`config.mk`:
```
export PLATFORM = asap7
export DESIGN_NAME = demux_n
export DESIGN_NICKNAME = d
export VERILOG_FILES = /design/src/rtl/demux_pkg.sv /design/src/rtl/demux_slot.sv /design/src/rtl/demux_n.sv
export SDC_FILE = /design/constraint.sdc
export NUM_CORES = 1
export LEC_CHECK = 0
export ABC_AREA = 1
export BUFFER_PORTS_ARGS = -buffer_cell BUFx2_ASAP7_75t_R
export CORE_MARGIN = 0.75
export CORE_UTILIZATION = 49
export CORNER = WC
export CTS_CLUSTER_SIZE = 12
export DETAILED_ROUTE_END_ITERATION = 8
export PLACE_DENSITY = 0.77
export SETUP_SLACK_MARGIN = 50.0
export SYNTH_ARGS = -nofsm -noshare
export SYNTH_HDL_FRONTEND = slang
export SYNTH_HIERARCHICAL = 1
export SYNTH_MINIMUM_KEEP_SIZE = 0
export SYNTH_SLANG_ARGS = --single-unit
```
`constraint.sdc`:
```
# times in ps, capacitances in fF
create_clock -name clk -period 360 [get_ports clk]
set_input_delay 0 -clock clk [delete_from_list [all_inputs] [get_ports clk]]
set_output_delay 0 -clock clk [all_outputs]
set_load 10 [all_outputs]
```
`src/rtl/demux_pkg.sv`:
```
// rtl/demux_pkg.sv - shared constants and helpers for the demux_n slice
package demux_pkg;

  localparam int DEF_WIDTH  = 10;
  localparam int DEF_NCH    = 4;
  localparam int DROP_CNT_W = 8;

  // Select width: enough bits to address every channel, never less than one.
  function automatic int sel_width(input int n);
    return (n > 1) ? $clog2(n) : 1;
  endfunction

endpackage

```
`src/rtl/demux_slot.sv`:
```
// rtl/demux_slot.sv - one-entry channel register with load, drain and idle gating
module demux_slot #(
  parameter int WIDTH     = 10,
  parameter int ZERO_IDLE = 1
) (
  input  logic             clk,
  input  logic             rst,
  input  logic             load,
  input  logic [WIDTH-1:0] load_data,
  input  logic             ready,
  output logic             valid,
  output logic [WIDTH-1:0] data
);

  logic             valid_q;
  logic [WIDTH-1:0] data_q;

  // Load wins over drain so a same-cycle drain and reload streams without a bubble.
  always_ff @(posedge clk) begin
    if (rst) begin
      valid_q <= 1'b0;
      data_q  <= '0;
    end else if (load) begin
      valid_q <= 1'b1;
      data_q  <= load_data;
    end else if (valid_q && ready) begin
      valid_q <= 1'b0;
    end
  end

  assign valid = valid_q;
  assign data  = (ZERO_IDLE != 0 && !valid_q) ? '0 : data_q;

endmodule

```
`src/rtl/demux_n.sv`:
```
// rtl/demux_n.sv - one-to-N stream demultiplexer with out-of-range drop counting
module demux_n
  import demux_pkg::*;
#(
  parameter  int WIDTH     = DEF_WIDTH,
  parameter  int NCH       = DEF_NCH,
  parameter  int ZERO_IDLE = 1,
  localparam int SELW      = sel_width(NCH)
) (
  input  logic                  clk,
  input  logic                  rst,
  input  logic                  in_valid,
  output logic                  in_ready,
  input  logic [WIDTH-1:0]      in_data,
  input  logic [SELW-1:0]       sel,
  output logic [NCH-1:0]        out_valid,
  input  logic [NCH-1:0]        out_ready,
  output logic [NCH*WIDTH-1:0]  out_data,
  output logic [DROP_CNT_W-1:0] drop_cnt,
  output logic                  err
);

  localparam logic [DROP_CNT_W-1:0] CNT_MAX = '1;

  logic [31:0]    sel_ext;
  logic           sel_ok;
  logic           accept;
  logic           drop;
  logic [NCH-1:0] load;

  assign sel_ext = 32'(sel);
  assign sel_ok  = sel_ext < 32'(NCH);
  assign accept  = in_valid && in_ready;
  assign drop    = accept && !sel_ok;

  // Ready follows the addressed channel; an unaddressable select is always taken and dropped.
  always_comb begin
    in_ready = 1'b1;
    for (int k = 0; k < NCH; k++) begin
      if (sel_ext == 32'(k)) begin
        in_ready = !out_valid[k] || out_ready[k];
      end
    end
  end

  for (genvar k = 0; k < NCH; k++) begin : g_slot
    assign load[k] = accept && (sel_ext == 32'(k));

    demux_slot #(
      .WIDTH     (WIDTH),
      .ZERO_IDLE (ZERO_IDLE)
    ) u_slot (
      .clk       (clk),
      .rst       (rst),
      .load      (load[k]),
      .load_data (in_data),
      .ready     (out_ready[k]),
      .valid     (out_valid[k]),
      .data      (out_data[k*WIDTH +: WIDTH])
    );
  end

  // Saturating drop counter and sticky error for discarded out-of-range words.
  always_ff @(posedge clk) begin
    if (rst) begin
      drop_cnt <= '0;
      err      <= 1'b0;
    end else if (drop) begin
      err <= 1'b1;
      if (drop_cnt != CNT_MAX) begin
        drop_cnt <= drop_cnt + 1'b1;
      end
    end
  end

endmodule
```
# Word level (Yosys, flattened, before mapping)
# Index checks and enable logic that the tools add are counted.
# op_classes
add_sub_neg	1
magnitude_cmp	1
n_eq_ne	4
muxes	16
n_reduce_logical	25
# ops
op	n
10-bit two-way mux	4
32-bit zero test	1
1-bit two-way mux	12
1-bit logical AND	10
8-bit by 1-bit adder with 8-bit output (second input constant)	1
8-bit inequality test (second input constant)	1
2-bit nonzero test	4
1-bit zero test	5
2-bit equality test (second input constant)	2
1-bit logical OR	4
2-bit by 3-bit < comparator with 1-bit output (second input constant)	1
2-bit by 1-bit equality test with 1-bit output (second input constant)	1
2-bit AND reduction	1
# word_totals
regBits	53
output_inout_bits	54
wordCells	57

# Logic depth before layout (Yosys ltp)
# Gate-level depths: netlist of the first run.
# depth
word_depth	9
ltp_mapped	10
mapped_depth_nobuf	9

# Modules after synthesis
# The synthesis of the first run kept the hierarchy.
# by_module_without_submodules
module	n_inst	cells_each	area_per_inst_um2	seq_area_each_um2
demux_slot	4	70	8.442	3.208
demux_n	1	40	3.091	0.000

# Worst setup path after synthesis of the first run
# Ideal clock, no wire load.
# synth_timing
kind	register -> register
startpoint	register g_slot[3].u_slot.valid_q
endpoint	register g_slot[0].u_slot.data_q[0]
setup_time_ps	29.9
arrival_ps	414.5
setup_slack_ps	-84.5
stages_incl_launch_ff	11
n_path_buf	1
period_less_slack_ps	444.5
cell_sequence	DFFHQNx1 > INVx1 > NAND2x1 > NAND2x2 > NAND2x1 > OAI21x1 > NOR2x1 > INVx3 > BUFx12f > NAND2x1 > AOI21x1
# synth_via
elab_chain_len	5
# synth_rtl
item	line	source
from (decl)	demux_slot.sv:15	logic valid_q;
from (signal assigned)	demux_slot.sv:21	valid_q <= 1'b0;
from (signal assigned)	demux_slot.sv:24	valid_q <= 1'b1;
from (signal assigned)	demux_slot.sv:27	valid_q <= 1'b0;
1-bit zero test	demux_n.sv:41	in_ready = !out_valid[k] || out_ready[k];
1-bit logical OR	demux_n.sv:41	
1-bit two-way mux	demux_n.sv:40	if (sel_ext == 32'(k)) begin
1-bit logical AND	demux_n.sv:33	assign accept = in_valid && in_ready;
1-bit logical AND	demux_n.sv:47	assign load[k] = accept && (sel_ext == 32'(k));
named net load[0]	demux_n.sv:29	logic [NCH-1:0] load;
to (signal assigned)	demux_slot.sv:25	data_q <= load_data;
to (decl)	demux_slot.sv:16	logic [WIDTH-1:0] data_q;
# The timed path passes the listed nets, and every way through them passes these cells.
# A chain may end at the register's enable or synchronous reset.

# Worst setup path in the final report of the first run
# layout_timing
startpoint	register g_slot[0].u_slot.valid_q
endpoint	register g_slot[2].u_slot.data_q[1]
# layout_via
elab_chain_len	8
# layout_rtl
item	line
from (decl)	demux_slot.sv:15
from (signal assigned)	demux_slot.sv:21
from (signal assigned)	demux_slot.sv:24
from (signal assigned)	demux_slot.sv:27
1-bit zero test	demux_n.sv:41
1-bit logical OR	demux_n.sv:41
1-bit two-way mux (4 in series)	demux_n.sv:40
1-bit logical AND	demux_n.sv:33
1-bit logical AND	demux_n.sv:47
named net load[2]	demux_n.sv:29
to (signal assigned)	demux_slot.sv:25
to (decl)	demux_slot.sv:16
# The timed path passes the listed nets, and every way through them passes these cells.

==> impl_metrics.toml, run 1 <==
[die]
rows = 31
die_area_sq_um = 103
ios = 73
core-area_sq_um = 72.3
start_util_pct = 51.0
die_x_um = 10.2
die_h_um = 10.2

[setup_path]
worstReg2RegStart = "g_slot[0].u_slot/valid$_SDFFE_PP0P_"
crit_path_max_incr_delay_ps = 105
critPathLaunchType = "flip-flop"
crit_start = "g_slot[0].u_slot/valid$_SDFFE_PP0P_"
setup.worst_path.end_class = "flip-flop"
critical_path_arrival_ps = 454
path_class = "reg2reg"
cp_slowest_cell = "DFFHQNx1"
path_common_cell = "NAND2x1"
worstPathMaxFanout = 5
path_cells = "INVx3 > NAND2x1 > NAND2x1 > NAND2x1 > OAI21x1 > BUFx3 > NOR2x2 > INVx3 > BUFx6f > NAND2x1 > AOI21x1"
r2r_slack_ps = -35
critPathRequiredTime_ps = 419

[outcome]
status = "finished with violations"
violations = "setup timing"

[global_routing]
overflow = 0
grt_pass1_wl_um = 1240
grt_use_total_pct = 9.73
grt_pass1_vias = 2769
grt_max_degree = 28

[sta]
fin_tns_setup_ps = -1178
fmax_ghz = 2.53
slew-limit-headroom_pct = 44.8
setup_viol = 44
hold_viol_final = 0
fin_crit_ps = 395
skew_ps = 8.12
rsz0062_at_grt = "yes"
report.final.slew_viol_count = 0
worst_pin_slew_ps = 177
worst_slack_ps = -35.0
finalCritPeriodShare_pct = 110

[power]
p_leak_nw = 893
vdd_drop_max_mv = 1.45
power_density_nw_per_um2 = 4300
p_total_mw = 0.234

[cells_and_area]
fin_nets = 462
nFillCells = 322
final_layout_size_suffix_gt1_share_pct = 45.9
antenna_cells = 0
fin_cells = 506
post-route-util_pct = 75.2
area_delta_synth_final_pct = 47.5

[yosys]
yosysWarnings = 36
syn_area_per_cell_sq_um = 0.115
ys_ff_latch = 44
synth_top_area_cell = "DFFHQNx1"
synth_cells = 320
yosysSeqAreaShare_pct = 34.8
syn_area_sq_um = 36.9
synth_top_area_share_pct = 34.8
yosys-top-cells-area = "DFFHQNx1, NAND2x1, AOI21x1"
synth.distinct_cells = 16

[clocking]
cts-root-buf = "BUFx2"
cts_buffer_depth = 2
tritoncts = "built"
h-tree-depth = 2
worstSkewPairLatency_ps = 82
cts-buffers-inserted = 5
path_clk_slew_ps = 61
cts.sinks = 44

[detailed_routing]
viasPerCell = 5.66
vias = 2863
wl_m3_um = 444
ant_nets = 0
dr.pass1.iters = 4
top_layer_used = "M5"
avgRoutedWirePerCell_um = 1.67
drc_errors = 0
wl_m2_um = 276
m4_length_um = 79
drtIter0Drc = 44
drt-total-wl_um = 845

[placement]
gp_congestion = 0.532
io_buffer_count = 63
hpwl_um = 495
place_inst = 442

[run]
drv_cap = 0

[worst_hold_path]
min_path_type = "in2reg"
min_from = "in_data[2]"
-- cells in the final DEF (no fill, tap or decap) --
cell       n
NAND2x1   66
AOI21x1   44
NOR2x2    23
TIELOx1    9
OAI21x1    1
INVx1     52
BUFx2     68
NAND2x2   28
INVx3      9
OR2x4      1
BUFx12f    5
BUFx6f    57
BUFx4f     1
BUFx3      8
AND2x4     1
NOR2x1    24
DFFHQNx1  44
INVx2      2
INVx4      1
-- report_power, final --
group          leakage [nW]  internal (mW)  switching, mW
Sequential              113          0.118        0.00293
Combinational           772         0.0214         0.0355
Clock                  8.49         0.0193         0.0356
-- area by class of cell --
| class | instances | area, sq um | area share (%) |
|---|---|---|---|
| multi-input cells | 188 | 20.8 | 38.3 |
| repair buffers | 131 | 14.8 | 27.2 |
| clock buffers | 8 | 0.627 | 1.15 |
| tie cells | 9 | 0.394 | 0.724 |
| well taps | 62 | 1.81 | 3.32 |
| inverters | 62 | 2.97 | 5.47 |
| repair inverters | 2 | 0.160 | 0.295 |
| flip-flops and latches | 44 | 12.8 | 23.6 |
-- kinds of logic (layout without fill, tap and decap cells) --
logic type | Yosys count | in the layout | share of synthesized area (%)
compound gates | 45 | 45 | 14.2
buf+inv | 87 | 203 | 15.9
flops | 44 | 44 | 34.8
other cells | 1 | 9 | 0.119
simple gates | 143 | 143 | 35.0
-- cells in the mapped netlist, drive strengths merged --
library cell	count
DFFHQN	44
BUF	25
AND2	1
INV	62
OR2	1
NAND2	94
NOR2	47
OAI21	1
AOI21	44
TIELO	1
-- sequential cells by signal, summed over array words and instances, names as in the netlist --
register and flops:
g_slot.u_slot/data_q 40, g_slot.u_slot/valid 4
-- critical path, delay by kind of cell (launching register included) --
family	cells	cell delay, ps
buffers and inverters	4	110
AOI/OAI and AO/OA	2	55
and+or+nand+nor	5	98
DFF	1	105
-- layer usage --
layer,vias up,track usage [%]
M7,-,0
M6,0,0
M5,0,3.57
M4,48,2.82
M3,167,20.8
M2,1495,20.0
M1,1153,-
-- path summary, 6_finish.rpt --
kind / cells after the start / endpoint
setup / recovery: 11 / g_slot[2].u_slot/data_q[1]$_SDFFE_PP0P_
hold / removal: 5 / g_slot[0].u_slot/data_q[2]$_SDFFE_PP0P_
setup reg to reg: 11 / g_slot[2].u_slot/data_q[1]$_SDFFE_PP0P_
hold reg to reg: 3 / g_slot[1].u_slot/data_q[2]$_SDFFE_PP0P_
-- stage by stage --
stage | cell area, sq um | hold WS [ps] | setup slack (ps)
2_1_floorplan | 37.6 | -8.68 | -28.9
3_3_place_gp | 42.3 | 44.5 | -0.154
3_5_place_dp | 42.3 | 45.4 | -11.5
4_1_cts | 50.7 | 2.78 | -18.3
5_1_grt | 54.4 | 5.27 | -49.7
6_report | 54.4 | 7.59 | -35.0
-- timing repair --
| item | 4_1_cts | 5_1_grt |
|---|---|---|
| setup endpoints to repair | 85 | 88 |
| pin swaps | 13 | 16 |
| hold endpoints to repair | 44 | 0 |
| hold buffers | 33 | 0 |
| gates cloned | 4 | 1 |
| resized for setup | 134 | 87 |
| setup buffers | 12 | 6 |
Note: power is estimated with default switching activity, not from simulation.
==> run 2, diff against run 1 <==
--- a/config.mk
+++ b/config.mk
@@ -7,12 +7,13 @@
 export LEC_CHECK = 0
 export ABC_AREA = 1
 export BUFFER_PORTS_ARGS = -buffer_cell BUFx2_ASAP7_75t_R
+export CORE_ASPECT_RATIO = 0.75
 export CORE_MARGIN = 0.75
-export CORE_UTILIZATION = 49
+export CORE_UTILIZATION = 40
 export CORNER = WC
 export CTS_CLUSTER_SIZE = 12
 export DETAILED_ROUTE_END_ITERATION = 8
-export PLACE_DENSITY = 0.77
+export PLACE_DENSITY = 0.65
 export SETUP_SLACK_MARGIN = 50.0
 export SYNTH_ARGS = -nofsm -noshare
 export SYNTH_HDL_FRONTEND = slang
==> impl_metrics.toml, run 2 (synthesized netlist as in run 1, its figures left out) <==
[outcome]
status = "finished with violations"
violations = "hold timing, setup timing"

[setup_path]
path_common_cell = "NAND2x1"
setup.worst_path.end_class = "flip-flop"
critical_path_arrival_ps = 428
crit_path_max_incr_delay_ps = 94
cp_top_family = "simple AND/OR/NAND/NOR gates"
path_class = "reg2reg"
path_buf_inv = 3
path_cells = "INVx3 > NAND2x2 > NAND2x1 > NAND2x1 > OAI21x1 > BUFx6f > NOR2x2 > BUFx6f > NAND2x1 > AOI21x1"
critPathLaunchType = "flip-flop"
cp_slowest_cell = "DFFHQNx1"
critPathRequiredTime_ps = 418
worstPathMaxFanout = 5

[sta]
report.final.slew_viol_count = 0
hold_viol_final = 2
skew_ps = 5.41
fmax_ghz = 2.70
worst_pin_slew_ps = 156
worst_slack_ps = -10.5
fin_tns_setup_ps = -195
finalCritPeriodShare_pct = 103
fin_crit_ps = 370
slew-limit-headroom_pct = 51.1
holdWs_ps = -2.00
setup_viol = 35
rsz0062_at_grt = "yes"

[cells_and_area]
fin_cells = 494
final_common_cell = "BUFx2"
post-route-util_pct = 57.5
final_layout_size_suffix_gt1_share_pct = 44.2
regMostFlops = "g_slot.u_slot/data_q"
largest_reg_flops = 40
antenna_cells = 0
fin_nets = 453
layout_common_cells = "BUFx2, NAND2x1, INVx1, AOI21x1, DFFHQNx1"
area_delta_synth_final_pct = 40.0

[clocking]
cts-buffers-inserted = 5
tritoncts = "built"
cts_buffer_depth = 2
cts.sinks = 44
h-tree-depth = 2
path_clk_slew_ps = 37
worstSkewPairLatency_ps = 81
cts-root-buf = "BUFx4"

[die]
rows = 30
die_h_um = 9.81
start_util_pct = 41.1
ios = 73
die_area_sq_um = 123
die_x_um = 12.6
core-area_sq_um = 89.7

[placement]
gp_congestion = 0.516
io_buffer_count = 63
place_inst = 439
hpwl_um = 516

[detailed_routing]
dr.pass1.iters = 2
drt-total-wl_um = 753
drc_errors = 0
avgRoutedWirePerCell_um = 1.52
ant_nets = 0
viasPerCell = 5.41
vias = 2671
drtIter0Drc = 29

[global_routing]
grt_pass1_wl_um = 1180
overflow = 0
grt_use_total_pct = 7.33
grt_max_degree = 24
grt_pass1_vias = 2591

[power]
p_leak_nw = 771
power_density_nw_per_um2 = 4610
p_total_mw = 0.238
vdd_drop_max_mv = 2.31

[run]
drv_cap = 0

[worst_hold_path]
min_path_type = "in2reg"
run 2: changes by cell type in the layout (fill, tap and decap cells not counted), sizes merged:
cell,delta
INV,+2
BUF,-12
run 2: worst paths after layout:
check | from | end | slack, ps | depth (start not counted)
max | g_slot[1].u_slot/valid$_SDFFE_PP0P_ | g_slot[2].u_slot/data_q[7]$_SDFFE_PP0P_ | -10 | 10
min | rst | g_slot[0].u_slot/data_q[6]$_SDFFE_PP0P_ | -2 | 3
max reg2reg | g_slot[1].u_slot/valid$_SDFFE_PP0P_ | g_slot[2].u_slot/data_q[7]$_SDFFE_PP0P_ | -10 | 10
min reg2reg | g_slot[3].u_slot/data_q[0]$_SDFFE_PP0P_ | g_slot[3].u_slot/data_q[0]$_SDFFE_PP0P_ | 102 | 3
run 2: timing repair:
| item | in CTS | in global routing |
|---|---|---|
| setup endpoints to repair | 85 | 86 |
| setup buffers | 5 | 3 |
| hold buffers | 31 | 0 |
| gates resized for setup | 60 | 86 |
| hold endpoints to repair | 44 | 0 |
| pin swaps | 4 | 21 |
| cloned | 0 | 9 |
run 2: worst min-delay path, stage by stage:
cell	delay [ps]
BUFx2	19
BUFx3	58
AOI21x1	25
run 2: where the power goes:
group	switching [mW]	internal, mW	total [mW]
clock	0.0354	0.0276	0.0630
sequential	0.00294	0.118	0.121
combinational	0.0343	0.0188	0.0538
run 2: metal layers:
layer | GRT usage [%] | vias to the layer above | wire length, um
M1 | - | 1134 | -
M2 | 17.9 | 1380 | 324
M3 | 13.3 | 116 | 350
M4 | 2.93 | 41 | 61
M5 | 1.67 | 0 | 17
M6 | 0 | 0 | 0
M7 | 0 | - | 0
run 2: cell type report:
type,instances,area (sq um)
inverters,62,2.97
flip-flops and latches,44,12.8
fillers,488,38.1
multi-input cells,188,20.7
tie cells,9,0.394
repair inverters,4,0.277
well taps,60,1.75
clock buffers,7,0.744
repair buffers,120,11.9
run 2: stage by stage:
step	instance area (sq um)	setup WS (ps)
final	51.6	-10.5
after global routing	51.6	-25.1
after CTS	47.5	-9.21
after detailed placement	42.2	-5.96
after global placement	42.2	-0.690
after floorplan	37.6	-28.9
